`src/rtl/lsu_sequencer.sv`:
```
// Load/store sequencer: turns one decoded LSU op into one or two aligned
// 32-bit bus beats, merges/extends load data, and stalls the PC meanwhile.
// Ports:
//   clk, rst (async, active-high)
//   lsu_ctrl, addr, store_data : op from decode/regfile, held while stall=1
//   stall, load_valid, load_data, misaligned : back to the core
//   mem_valid/we/addr/wstrb/wdata : registered bus request
//   mem_rdata, mem_ready : bus response
module lsu_sequencer #(
  parameter bit SPLIT_MISALIGNED = 1'b1
) (
  input  logic        clk,
  input  logic        rst,
  input  logic [3:0]  lsu_ctrl,
  input  logic [31:0] addr,
  input  logic [31:0] store_data,
  output logic        stall,
  output logic        load_valid,
  output logic [31:0] load_data,
  output logic        misaligned,
  output logic        mem_valid,
  output logic        mem_we,
  output logic [31:0] mem_addr,
  output logic [3:0]  mem_wstrb,
  output logic [31:0] mem_wdata,
  input  logic [31:0] mem_rdata,
  input  logic        mem_ready
);

  typedef enum logic [1:0] {IDLE, BEAT0, BEAT1, DONE} state_t;

  state_t      r_state;
  logic [1:0]  r_o;
  logic [1:0]  r_width;
  logic        r_store;
  logic        r_zext;
  logic        r_split;
  logic [3:0]  r_strb_hi;
  logic [31:0] r_wdata_hi;
  logic [31:0] r_lo;

  logic [1:0]  w_width;
  logic [1:0]  w_o;
  logic        w_req;
  logic        w_mis;
  logic        w_fault;
  logic        w_go;
  logic [3:0]  w_nmask;
  logic [7:0]  w_strb8;
  logic [63:0] w_sh;
  logic [63:0] w_merge;
  logic        w_last;

  assign w_width = lsu_ctrl[1:0];
  assign w_o     = addr[1:0];
  assign w_req   = |w_width;
  assign w_mis   = (w_width == 2'b01 && w_o != 2'b00) ||
                   (w_width == 2'b10 && w_o == 2'b11);
  assign w_fault = w_req && w_mis && !SPLIT_MISALIGNED;
  assign w_go    = w_req && !w_fault;

  always_comb begin
    w_nmask = 4'b0001;
    unique case (w_width)
      2'b01:   w_nmask = 4'b1111;
      2'b10:   w_nmask = 4'b0011;
      default: w_nmask = 4'b0001;
    endcase
  end

  // Strobes and data laid out over two words; upper half feeds beat 1.
  assign w_strb8 = {4'b0000, w_nmask} << w_o;
  assign w_sh    = {32'd0, store_data} << {w_o, 3'b000};

  // Beat-1 read data arrives live; beat-0 data was parked in r_lo.
  assign w_merge = (r_state == BEAT1) ? {mem_rdata, r_lo}
                                      : {32'd0, mem_rdata};
  assign w_last  = mem_ready &&
                   ((r_state == BEAT0 && !r_split) || r_state == BEAT1);

  function automatic logic [31:0] f_ext(
    input logic [63:0] v,
    input logic [1:0]  o,
    input logic [1:0]  w,
    input logic        z
  );
    logic [63:0] s;
    s = v >> {o, 3'b000};
    unique case (w)
      2'b11:   f_ext = z ? {24'd0, s[7:0]} : {{24{s[7]}}, s[7:0]};
      2'b10:   f_ext = z ? {16'd0, s[15:0]} : {{16{s[15]}}, s[15:0]};
      default: f_ext = s[31:0];
    endcase
  endfunction

  always_comb begin
    stall = 1'b1;
    unique case (r_state)
      IDLE:    stall = w_go;
      DONE:    stall = 1'b0;
      default: stall = 1'b1;
    endcase
  end

  // Fault is reported in the request cycle so the PC can trap right away.
  assign misaligned = !rst && (r_state == IDLE) && w_fault;

  always_ff @(posedge clk or posedge rst) begin
    if (rst) begin
      r_state    <= IDLE;
      r_o        <= 2'b00;
      r_width    <= 2'b00;
      r_store    <= 1'b0;
      r_zext     <= 1'b0;
      r_split    <= 1'b0;
      r_strb_hi  <= 4'b0000;
      r_wdata_hi <= 32'd0;
      r_lo       <= 32'd0;
      mem_valid  <= 1'b0;
      mem_we     <= 1'b0;
      mem_addr   <= 32'd0;
      mem_wstrb  <= 4'b0000;
      mem_wdata  <= 32'd0;
      load_valid <= 1'b0;
      load_data  <= 32'd0;
    end else begin
      unique case (r_state)
        IDLE: begin
          load_valid <= 1'b0;
          if (w_go) begin
            r_o        <= w_o;
            r_width    <= w_width;
            r_store    <= lsu_ctrl[2];
            r_zext     <= lsu_ctrl[3];
            r_split    <= |w_strb8[7:4];
            r_strb_hi  <= w_strb8[7:4];
            r_wdata_hi <= w_sh[63:32];
            mem_valid  <= 1'b1;
            mem_we     <= lsu_ctrl[2];
            mem_addr   <= {addr[31:2], 2'b00};
            mem_wstrb  <= lsu_ctrl[2] ? w_strb8[3:0] : 4'b0000;
            mem_wdata  <= w_sh[31:0];
            r_state    <= BEAT0;
          end
        end
        BEAT0, BEAT1: begin
          if (w_last) begin
            mem_valid  <= 1'b0;
            mem_we     <= 1'b0;
            mem_wstrb  <= 4'b0000;
            load_valid <= !r_store;
            if (!r_store)
              load_data <= f_ext(w_merge, r_o, r_width, r_zext);
            r_state    <= DONE;
          end else if (mem_ready) begin
            r_lo      <= mem_rdata;
            mem_addr  <= mem_addr + 32'd4;
            mem_wstrb <= r_store ? r_strb_hi : 4'b0000;
            mem_wdata <= r_wdata_hi;
            r_state   <= BEAT1;
          end
        end
        DONE: begin
          load_valid <= 1'b0;
          r_state    <= IDLE;
        end
        default: r_state <= IDLE;
      endcase
    end
  end

endmodule
```
`config.mk`:
```
export PLATFORM = asap7
export DESIGN_NAME = lsu_sequencer
export DESIGN_NICKNAME = d
export VERILOG_FILES = /design/src/rtl/lsu_sequencer.sv
export SDC_FILE = /design/constraint.sdc
export NUM_CORES = 1
export LEC_CHECK = 0
export BUFFER_PORTS_ARGS = -buffer_cell BUFx4_ASAP7_75t_R
export CORE_MARGIN = 1.5
export CORE_UTILIZATION = 58
export CORNER = TC
export DETAILED_ROUTE_END_ITERATION = 8
export PLACE_DENSITY_LB_ADDON = 0.2
export SLEW_MARGIN = 20
export SYNTH_ARGS = -nofsm -noshare
export SYNTH_HDL_FRONTEND = slang
export SYNTH_SLANG_ARGS = --single-unit
```
`constraint.sdc`:
```
# times in ps, capacitances in fF
create_clock -name clk -period 620 [get_ports clk]
set_clock_uncertainty 5 [all_clocks]
set_input_delay 31 -clock clk [delete_from_list [all_inputs] [get_ports clk]]
set_output_delay 31 -clock clk [all_outputs]
set_load 1 [all_outputs]
```
; Word-level counts from Yosys, hierarchy flattened
; Index checks and enable logic that the tools add are counted.
[totals]
ramBits = 0
input_bits = 103
mem_count = 0
latch_bits = 0
ff_bits = 180
rom_bits = 0
elab_cells = 83
[classes]
eq_ne = 12
bitwise_logic = 2
addsub = 1
n_div = 0
multipliers = 0
shifts = 3
magnitude_cmp = 0
n_mux = 31
n_reduce_logical = 18
[op_table]
columns = cell, count
row1 = $mux W32, 8
row2 = $pmux W32 S2, 3
row3 = $mux W64, 1
row4 = $shl A32 B5 Y64, 1
row5 = $shr A64 B5 Y32, 1
row6 = $add A32 B3 Y32 const B, 1
row7 = $mux W4, 5
row8 = $pmux W4 S2, 2
row9 = $reduce_and A3 Y1, 4
row10 = $eq A2 B2 Y1 const B, 5
row11 = $ne A2 B2 Y1 const B, 4
row12 = $pmux W1 S2, 4
row13 = $shl A4 B2 Y8, 1
row14 = $mux W2, 3
row15 = $pmux W2 S3, 1
row16 = $reduce_or A2 Y1, 3
row17 = $eq A2 B1 Y1 const B, 2
row18 = $mux W1, 4
row19 = $reduce_and A2 Y1, 2
row20 = $reduce_and A4 Y1, 1
row21 = $reduce_or A4 Y1, 1
row22 = $ne A3 B3 Y1 const B, 1
row23 = $logic_and A1 B1 Y1, 2
row24 = $logic_not A1 Y1, 2
row25 = 4 further kinds, 5

; Longest topological paths before layout
; Gate-level depths: netlist (run 1).
[depth]
ltp_word = 6
mapped_depth = 9

; Worst setup path before layout (run 1)
; OpenSTA, ideal clock, no wires.
[synth_timing]
path_kind = register -> register
from = register mem_addr[6]
to = register mem_addr[23]
synth_period_minus_slack_ps = 393.6
arrival_time_ps = 360.1
required_time_ps = 586.5
setup_slack_ps = 226.4
stages_incl_launch_ff = 8
n_path_buf = 1
cell_sequence = DFFASRHQNx1 OR5x1 OR5x1 BUFx3 OR4x1 OR4x1 AO32x1 AOI211x1
[synth_via]
elab_chain_cells = 4
[synth_lines]
columns = item, line
row1 = "start, declared", 23  ; output logic [31:0] mem_addr,
row2 = "start signal, assigned", 140  ; mem_addr <= {addr[31:2], 2'b00};
row3 = "start signal, assigned", 157  ; mem_addr <= mem_addr + 32'd4;
row4 = $add A32 B3 Y32, 157
row5 = $mux W32, 155  ; end else if (mem_ready) begin
row6 = $mux W32, 147  ; if (w_last) begin
row7 = $pmux W32 S2, 127  ; unique case (r_state)
; No other way between the ends. The select of a mux whose other input is x is not followed.
; A chain may end at the register's enable or synchronous reset.

; Worst setup path in the final report (run 1)
[layout_timing]
from = register r_state[1]
to = output port stall
[layout_via]
elab_chain_cells = 2
[layout_lines]
columns = item, line
row1 = "start, declared", 32  ; state_t r_state;
row2 = "start signal, assigned", 110  ; r_state <= IDLE;
row3 = "start signal, assigned", 143  ; r_state <= BEAT0;
row4 = "start signal, assigned", 154  ; r_state <= DONE;
row5 = $eq A2 B2 Y1 or $logic_not A2 Y1 (tied branches), 98  ; unique case (r_state)
row6 = $pmux W1 S2 (*), 98
row7 = "end, declared", 17  ; output logic stall,
; Every way passes the cells marked *; elsewhere a longest branch is shown, timed or not.

==> results of run 1 <==
[placed cells by master, fill, tap and decap left out, drive strengths merged, types with 27 or more instances in the layout]
cell type / synthesis / layout
AO32: 34 / 34
INV: 175 / 182
OA211: 78 / 78
OR2: 41 / 41
DFFASRHQN: 168 / 168
BUF: 109 / 427
OA21: 73 / 73
AND2: 67 / 67
AO221: 30 / 30
AO21: 145 / 145
OR3: 51 / 51
NAND2: 50 / 50
AND3: 27 / 27
TIEHI: 1 / 168
[synthesized netlist by cell type]
library cell / count / area, um2
OA22x2: 13 / 1.90
OAI22x1: 3 / 0.437
TIELOx1: 1 / 0.0437
AO21x1: 145 / 12.7
OR5x1: 7 / 0.816
OA33x2: 3 / 0.437
OR3x1: 51 / 4.46
TIEHIx1: 1 / 0.0437
OAI21x1: 21 / 2.45
OA21x2: 73 / 7.45
AO22x1: 9 / 1.18
NOR2x1: 23 / 2.01
BUFx2: 108 / 7.87
AOI21x1: 24 / 2.80
AO221x1: 30 / 4.37
OA31x2: 1 / 0.219
AO32x1: 34 / 3.97
BUFx3: 1 / 0.0875
OR4x1: 20 / 2.04
NAND3x1: 1 / 0.160
AOI22x1: 12 / 1.75
AOI211x1: 1 / 0.175
OA222x2: 1 / 0.175
AND5x1: 1 / 0.117
DFFASRHQNx1: 168 / 63.7
AND4x1: 21 / 2.14
INVx1: 175 / 7.65
OA211x2: 78 / 9.10
XOR2x2: 1 / 0.160
AND3x1: 27 / 2.36
AND2x2: 67 / 5.86
OR2x2: 41 / 3.59
NAND2x1: 50 / 4.37
[registers in the layout, indices dropped and copies added, names as in the netlist, 2 cells and up]
signal	cells
load_data	32
mem_addr	30
mem_wdata	32
mem_wstrb	4
r_lo	32
r_o	2
r_state	2
r_strb_hi	2
r_wdata_hi	24
r_width	2
[metrics by stage]
| stage | instances | setup WS (ps) | hold slack [ps] |
|---|---|---|---|
| floorplan | 1381 | 126 | 32.7 |
| global placement | 1612 | 196 | 51.7 |
| CTS | 1811 | 185 | 0.0720 |
| finish | 1832 | 175 | 2.78 |
| detailed placement | 1612 | 189 | 52.1 |
| global route | 1832 | 169 | -0.0435 |
[power breakdown]
part | total [mW] | internal, mW | switching [mW]
registers | 0.652 | 0.538 | 0.114
clock network | 0.283 | 0.135 | 0.147
logic | 1.27 | 0.647 | 0.619
[path summary, 6_finish.rpt]
kind	start	end	slack (ps)
max reg2reg	r_state[0]$_DFFE_PP0P_	load_data[1]$_DFFE_PP0P_	176
min reg2reg	mem_valid$_DFFE_PP0P_	mem_valid$_DFFE_PP0P_	53
min in group asynchronous	rst	mem_wdata[0]$_DFFE_PP0P_	9
max in group asynchronous	rst	r_lo[6]$_DFFE_PP0P_	442
max	r_state[1]$_DFFE_PP0P_	stall	175
min	store_data[17]	r_wdata_hi[1]$_DFFE_PP0P_	3
[layer usage]
layer | vias up | share of wire | GRT usage
M5 | 2 | 0.046 | 0.0423
M3 | 1296 | 0.53 | 0.284
M1 | 5054 | - | -
M6 | 0 | 0 | 0
M7 | - | 0 | 0
M2 | 7403 | 0.29 | 0.271
M4 | 167 | 0.13 | 0.0324
[final cells by class]
class                           instances  area [um2]  share of cell area
Tap cell                              120        3.50              0.0173
Inverter                              175        7.70              0.0380
Clock buffer                           19        3.62              0.0178
Multi-Input combinational cell        758        77.2               0.381
Tie cell                              171        7.48              0.0369
Sequential cell                       168        63.7               0.314
Timing Repair Buffer                  408        36.7               0.181
Clock inverter                         13        2.78              0.0137
[logic make-up after synthesis]
group	after synthesis	synth area share
XOR/XNOR	1	0.00102
other	2	0.000559
AO/OA/AOI/OAI	448	0.314
buffers and inverters	284	0.0997
flip-flops	168	0.407
AND/OR/NAND/NOR	309	0.178
[worst reg2reg max path, delay by kind of cell, from the launching register on]
family                 cells  stage delay (ps)
AOI/OAI and AO/OA          3              139
buffers and inverters      4              198
DFF                        1               64
and+or+nand+nor            1               31
==> flow_summary.ini, run 1 <==
[clocking]
clockBufferDepth = 2
cts_setup_buffers = 0
cts-root-buf = BUFx4
clkSinkCount = 168
cts_resized = 0
numCtsBuffers = 17
clk_latency_ps = 88
clk_pin_slew_ps = 22
hold_buffers = 167
htreeDepth = 4
cts_tree = done

[floorplan]
start_util = 0.589
num_rows = 60
die_x_um = 19.4
die_y_um = 19.4
coreArea_um2 = 266
dieArea_um2 = 378
io_pins = 208

[pwr]
ir_drop_v = 0.00619
leakage_nw = 149
total_power_mw = 2.20
p_per_area_nw_per_um2 = 10900

[placement]
place.port_buffers = 204
gp_congestion = 0.588
dp_hpwl_mm = 2.84
dpl_cell_area_um2 = 182

[hold_path]
min_path_type = in2reg
whs_path_depth = 4

[logic_synthesis]
ys_warn_count = 1
ys_seq_area_frac = 0.407
netlist_area_um2 = 157
synth-seq-cells = 168
syn_inst = 1212
synth.distinct_cells = 33
synth.avg_cell_area_um2 = 0.129

[worst_setup_path]
cp_data_arrival_time_ps = 409
critical-path-top-delay-family = XOR/XNOR gates
cp-start-kind = flop
cp_data_required_time_ps = 584
worst-path-stages = 4
critPathBufInv = 2
crit_fanout = 47
critPathMaxStageDelay_ps = 113
cp_slowest_cell = XOR2x2
path_cells = BUFx3 -> XOR2x2 -> OR2x2 -> BUFx4
critPathKind = reg2out
reg2reg_depth = 8
endpoint_kind = output port

[final_layout]
fillers = 1362
nNetsFinal = 1802
antenna_cells = 0
area_delta_synth_final_pct = 29.4
fin_util = 0.762
fin_area_um2 = 203
drive_above_1_share = 0.420

[drt]
m2_length_mm = 1.22
wl_m3_mm = 2.26
post_drt_wl_per_cell_um = 2.31
via_per_inst = 7.60
drcViolationCount = 0
dr.pass1.iters = 4
wl_m4_um = 556
vias = 13900
ant_nets = 0
drt_iter0_drc = 581
totalWireLength_mm = 4.23

[sta]
finalCritPeriodShare = 0.717
rsz0062_at_grt = false
slew_violations = 0
tightest_slew_ps = 236
finalHoldViolCount = 0
tns_ps = 0
relSlewSlack = 0.262
finalSetupViolations = 0
finalCriticalPeriod_ps = 445
fmax_mhz = 2250

[outcome]
status = finished, final reports clean

[global_route]
grt_max_degree = 96
grt_usage = 0.130
first_global_vias = 12500
grt_pass1_wl_mm = 6.50
grt_overflow_total = 0

[job]
maxCapViolCount = 0
Power figures use the tool's default switching activity.
==> run 2, diff against run 1 <==
--- a/config.mk
+++ b/config.mk
@@ -5,9 +5,10 @@
 export SDC_FILE = /design/constraint.sdc
 export NUM_CORES = 1
 export LEC_CHECK = 0
+export ABC_AREA = 1
 export BUFFER_PORTS_ARGS = -buffer_cell BUFx4_ASAP7_75t_R
 export CORE_MARGIN = 1.5
-export CORE_UTILIZATION = 58
+export CORE_UTILIZATION = 53
 export CORNER = TC
 export DETAILED_ROUTE_END_ITERATION = 8
 export PLACE_DENSITY_LB_ADDON = 0.2
==> constraint.sdc (replaced) <==
# times in ps, capacitances in fF
create_clock -name clk -period 390 [get_ports clk]
set_clock_uncertainty 5 [all_clocks]
set_input_delay 19.5 -clock clk [delete_from_list [all_inputs] [get_ports clk]]
set_output_delay 19.5 -clock clk [all_outputs]
set_load 1 [all_outputs]
==> run 2 against run 1 <==
Wire length is 4.4% higher. Critical path depth up 5. Design area rose by 9.4%. Global-route usage fell by 0.65 points. Flip-flop and latch count stayed put. Register-to-register slack worse by 160 ps. Sequential share of layout area down 2.7 points. Utilization shrank 4.7 points. Hold slack improved by 2.3 ps. Clock power is 62% higher. Combinational power up 87%. Via count up 3.0%. Critical endpoint is now mem_addr[29]$_DFFE_PP0P_. Largest cell class unchanged.
==> flow_summary.ini, run 2 <==
[drt]
totalWireLength_mm = 4.42
ant_nets = 0
drt_iter0_drc = 362
m2_length_mm = 1.59
drcViolationCount = 0
post_drt_wl_per_cell_um = 2.14
wl_m4_um = 591
wl_m3_mm = 2.09
via_per_inst = 6.94
dr.pass1.iters = 4
vias = 14300

[pwr]
leakage_nw = 159
ir_drop_v = 0.00535
p_per_area_nw_per_um2 = 17500

[placement]
place.port_buffers = 204
gp_congestion = 0.591
pre_cts_ws_ps = 24.0
dp.cells = 1749
dp_hpwl_mm = 3.05

[sta]
finalHoldViolCount = 0
tns_ps = 0
relSlewSlack = 0.318
tightest_slew_ps = 218
layout_setup_ws_ps = 15.7
finalCriticalPeriod_ps = 374
fmax_mhz = 2670
finalCritPeriodShare = 0.960
rsz0062_at_grt = false
slew_violations = 0
finalSetupViolations = 0

[floorplan]
num_rows = 65
die_x_um = 20.7
io_pins = 208
start_util = 0.536
coreArea_um2 = 310
dieArea_um2 = 429
die_y_um = 20.7

[worst_setup_path]
reg2reg_depth = 9
worst-path-stages = 9
endpoint_kind = flop
path_cells = BUFx3 -> NOR2x1 -> NOR2x1 -> NAND2x2 -> AND2x4 -> BUFx3 -> OAI21x1 -> BUFx2 -> OAI21x1
critPathMaxStageDelay_ps = 84
critPathBufInv = 3
crit_fanout = 21
cp_slowest_cell = DFFASRHQNx1
critPathKind = reg2reg
cp_data_required_time_ps = 452
critical-path-top-delay-family = simple AND/OR/NAND/NOR gates
worstSetupEndpoint = mem_addr[29]$_DFFE_PP0P_
cp-start-kind = flop
rr_endpoint = mem_addr[29]$_DFFE_PP0P_
crit_start = r_state[0]$_DFFE_PP0P_
reg2reg_slack_ps = 16
cp_data_arrival_time_ps = 436
r2r-start = r_state[0]$_DFFE_PP0P_

[final_layout]
area_delta_synth_final_pct = 33.4
finalNonFillerCells = 2067
fin_util = 0.715
final_common_cell = BUFx2
antenna_cells = 0
fillers = 1570
nNetsFinal = 2027
final_cell_mix = BUFx2 (280), BUFx4 (205), DFFASRHQNx1 (168), TIEHIx1 (168), INVx1 (160)
drive_above_1_share = 0.354
reg_top3 = load_data x32, mem_wdata x32, r_lo x32

[clocking]
clockBufferDepth = 2
numCtsBuffers = 17
cts-root-buf = BUFx4
htreeDepth = 4
clkSinkCount = 168
cts_tree = done
clk_pin_slew_ps = 18
clk_latency_ps = 87

[logic_synthesis]
ys_async_sr_fraction = 1.00
netlist_area_um2 = 166
synthTopCellsByArea = DFFASRHQNx1 (38%), NOR2x1 (8.0%), AO21x1 (7.9%)
synth-seq-cells = 168
syn_inst = 1302
synth.avg_cell_area_um2 = 0.128
yosys.area.top_type = DFFASRHQNx1
synth.top_cell.area_share = 0.383
synth.distinct_cells = 36
synth.most_common_cell = DFFASRHQNx1
yosys-top-cells-count = DFFASRHQNx1 (168), INVx1 (163), NOR2x1 (151)
ys.flop_type = DFFASRHQNx1
ys_seq_area_frac = 0.383
ys_warn_count = 1

[global_route]
grt_pass1_wl_mm = 6.89
grt_max_degree = 79
first_global_vias = 13100
grt_usage = 0.123
grt_overflow_total = 0

[hold_path]
min_path_type = in2reg

[outcome]
status = finished, final reports clean

[job]
maxCapViolCount = 0
-- run 2: changes by cell type after synthesis, moves of 30 or more --
cell and change:
NAND2x1 +76, OA21x2 -42, NOR2x1 +128, OR3x1 -36
OR2x2 -38, OAI21x1 +69, BUFx2 -33, OA211x2 -77
AOI21x1 +67, AO221x1 -30
-- run 2: worst register-to-register path: stages (launching register included) --
cell	delay, ps
DFFASRHQNx1	84
BUFx3	40
NOR2x1	20
NOR2x1	24
NAND2x2	30
AND2x4	42
BUFx3	56
OAI21x1	14
BUFx2	27
OAI21x1	13
-- run 2: how the worst min path moves through the flow --
stage,slack [ps],cells after the start,to,start
2_1_floorplan,11,1,r_state[0]$_DFFE_PP0P_,mem_ready
3_3_place_gp,36,2,r_state[0]$_DFFE_PP0P_,mem_ready
3_5_place_dp,36,2,r_state[0]$_DFFE_PP0P_,mem_ready
4_1_cts,0.2,4,r_width[0]$_DFFE_PP0P_,lsu_ctrl[0]
5_1_grt,0.4,6,mem_addr[31]$_DFFE_PP0P_,addr[31]
6_report,5,6,mem_addr[19]$_DFFE_PP0P_,addr[19]
-- run 2: metrics by stage --
stage               area, um2  total power [mW]  hold slack [ps]
finish                    222              3.88             5.09
global placement          195              3.20             36.2
global route              222              4.02            0.448
CTS                       221              3.85            0.153
floorplan                 174              2.75             10.9
detailed placement        195              3.22             36.2
-- run 2: cell type report --
type | instances | area, um2 | area share
Tie cell | 171 | 7.48 | 0.0337
Clock inverter | 10 | 1.18 | 0.00533
Timing Repair Buffer | 523 | 45.6 | 0.206
Multi-Input combinational cell | 877 | 88.1 | 0.398
Clock buffer | 22 | 4.36 | 0.0197
Tap cell | 130 | 3.79 | 0.0171
Sequential cell | 168 | 63.7 | 0.287
Inverter | 166 | 7.45 | 0.0336
-- run 2: logic make-up (layout without fill, tap and decap cells) --
group                     after synthesis  count (layout)  share of synthesized area
xor gates and xnor gates                1               1                   0.000965
AOI/OAI and AO/OA                     457             457                      0.302
DFF                                   168             168                      0.383
other                                   2             171                   0.000527
and+or+nand+nor                       419             419                      0.227
buffers and inverters                 255             721                     0.0865
-- run 2: power breakdown --
| part | leakage (nW) | switching, mW | total, mW | internal [mW] |
|---|---|---|---|---|
| Clock | 7.69 | 0.213 | 0.458 | 0.245 |
| Sequential | 28.7 | 0.193 | 1.04 | 0.852 |
| Combinational | 123 | 1.29 | 2.38 | 1.09 |
| Total | 159 | 1.69 | 3.88 | 2.19 |
-- run 2: per-layer routing --
layer	share of wire	track usage
M2	0.36	0.299
M3	0.47	0.240
M4	0.13	0.0355
M5	0.032	0.0299
M6	0	0
M7	0	0
-- run 2: what timing repair did --
action,in CTS,in global routing
hold endpoints to repair,179,13
setup endpoints to repair,1,1
gates cloned,0,0
resized for setup,2,2
hold buffers,276,4
pin swaps,0,1
setup buffers,1,5
==> run 3, diff against run 2 <==
--- a/config.mk
+++ b/config.mk
@@ -10,6 +10,7 @@
 export CORE_MARGIN = 1.5
 export CORE_UTILIZATION = 53
 export CORNER = TC
+export CTS_BUF_LIST = BUFx16f_ASAP7_75t_R
 export DETAILED_ROUTE_END_ITERATION = 8
 export PLACE_DENSITY_LB_ADDON = 0.2
 export SLEW_MARGIN = 20
==> run 3 against run 2 <==
Sequential share of layout area grew 1.4 points. Critical endpoint is now stall. Clock power increased by 20%. Design area down 4.8%. Setup slack got worse by 5.6 ps. Utilization fell by 3.4 points. Die area stayed put. Critical path type is now reg2out.
==> flow_summary.ini, run 3 (synthesized netlist as in run 2, its figures left out) <==
[final_layout]
fillers = 1660
drive_above_1_share = 0.295
reg_top3 = load_data x32, mem_wdata x32, r_lo x32
final_common_cell = BUFx4
nNetsFinal = 1865
final_cell_mix = BUFx4 (204), DFFASRHQNx1 (168), TIEHIx1 (168)
area_delta_synth_final_pct = 27.0
antenna_cells = 0

[sta]
finalHoldViolCount = 0
relSlewSlack = 0.428
slew_violations = 0
layout_setup_ws_ps = 10.1
finalCriticalPeriod_ps = 380
timing.hold.ws_ps = 4.03
finalSetupViolations = 0
fmax_mhz = 2630
finalCritPeriodShare = 0.974
rsz0062_at_grt = false
tns_ps = 0
tightest_slew_ps = 183

[worst_setup_path]
r2r-start = r_state[0]$_DFFE_PP0P_
crit_start = r_state[1]$_DFFE_PP0P_
crit_fanout = 43
path_cells = INVx4 -> NAND2x2 -> BUFx10 -> AND2x4 -> NAND2x1 -> BUFx4
critical-path-top-delay-family = flip-flops
critPathBufInv = 3
cp_data_required_time_ps = 366
cp_slowest_cell = DFFASRHQNx1
critPathMaxStageDelay_ps = 89
cp_data_arrival_time_ps = 355
cp-start-kind = flop
critPathKind = reg2out
endpoint_kind = output port

[floorplan]
dieArea_um2 = 429
io_pins = 208
start_util = 0.536
die_x_um = 20.7
coreArea_um2 = 310
die_y_um = 20.7
num_rows = 65

[placement]
dp_hpwl_mm = 3.05
place.port_buffers = 204
gp_congestion = 0.591
pre_cts_ws_ps = 24.0

[drt]
wl_m4_um = 519
ant_nets = 0
drcViolationCount = 0
vias = 13500
wl_m3_mm = 1.92
dr.pass1.iters = 6
via_per_inst = 7.06
m2_length_mm = 1.59
post_drt_wl_per_cell_um = 2.18
drt_iter0_drc = 302
totalWireLength_mm = 4.16

[global_route]
grt.m3_usage = 0.218
grt_overflow_total = 0
top_usage_layer = M2
grt_usage = 0.116
grt_pass1_wl_mm = 6.47
gr-usage-m2 = 0.290
use_m4 = 0.0332
grt_max_degree = 79
first_global_vias = 12200

[outcome]
status = finished, final reports clean

[clocking]
clk_pin_slew_ps = 16
clkSinkCount = 168
htreeDepth = 4
numCtsBuffers = 17
clk_latency_ps = 63
clockBufferDepth = 2
cts_tree = done
cts-root-buf = BUFx16f

[hold_path]
worstHoldStart = addr[20]
min_path_type = in2reg

[job]
maxCapViolCount = 0

[pwr]
leakage_nw = 149
p_per_area_nw_per_um2 = 18000
ir_drop_v = 0.00703
-- run 3: changes by cell type in the layout (fill, tap and decap cells not counted), sizes merged --
cell / change
INV: +5
BUF: -167
-- run 3: per-layer routing --
metal,share of wire,vias to the layer above
M6,0,0
M5,0.032,0
M3,0.46,960
M4,0.12,133
M1,-,5039
M2,0.38,7323
M7,0,-
-- run 3: path summary, 6_finish.rpt --
kind	to	slack, ps	cells after the start
worst max-delay path	stall	10	6
worst min-delay path	mem_addr[20]$_DFFE_PP0P_	4	4
worst max register to register	load_data[9]$_DFFE_PP0P_	19	8
worst min register to register	load_data[7]$_DFFE_PP0P_	52	1
max in group asynchronous	r_lo[15]$_DFFE_PP0P_	246	5
min in group asynchronous	load_data[30]$_DFFE_PP0P_	9	4
-- run 3: where the power goes --
group	total [mW]	internal [mW]	switching [mW]
Sequential	1.05	0.854	0.194
Clock	0.551	0.315	0.236
Combinational	2.20	0.967	1.24
Total	3.80	2.14	1.67
-- run 3: layout make-up --
cell class                 count  area [um2]  area share
inverter                     166        7.44      0.0352
tie                          171        7.48      0.0354
multi-input combinational    877        88.1       0.417
tap                          130        3.79      0.0180
clock inverter                15        1.47     0.00698
sequential                   168        63.7       0.302
clock buffer                  17        5.45      0.0258
timing repair buffer         361        33.6       0.159
-- run 3: worst register-to-register path, stage delays in order (launching register included) --
cell and delay, ps:
DFFASRHQNx1 82, BUFx3 40, NOR2x1 19, NOR2x1 24
NAND2x2 30, NOR2x2 20, INVx3 33, NOR2x1 69
AOI21x1 26
-- run 3: what timing repair did --
action / in CTS / in global routing
gates resized for setup: 1 / 1
pin swaps: 0 / 0
hold endpoints to repair: 110 / 0
hold buffers: 124 / 0
setup endpoints to repair: 1 / 1
setup buffers: 0 / 0
-- run 3: stage by stage --
stage / instance area, um2 / instances / total power [mW] / util
floorplan: 174 / 1471 / 2.75 / -
global placement: 195 / 1749 / 3.20 / 0.629
detailed placement: 195 / 1749 / 3.22 / 0.629
CTS: 211 / 1905 / 3.80 / 0.681
global route: 211 / 1905 / 3.94 / 0.681
finish: 211 / 1905 / 3.80 / 0.681
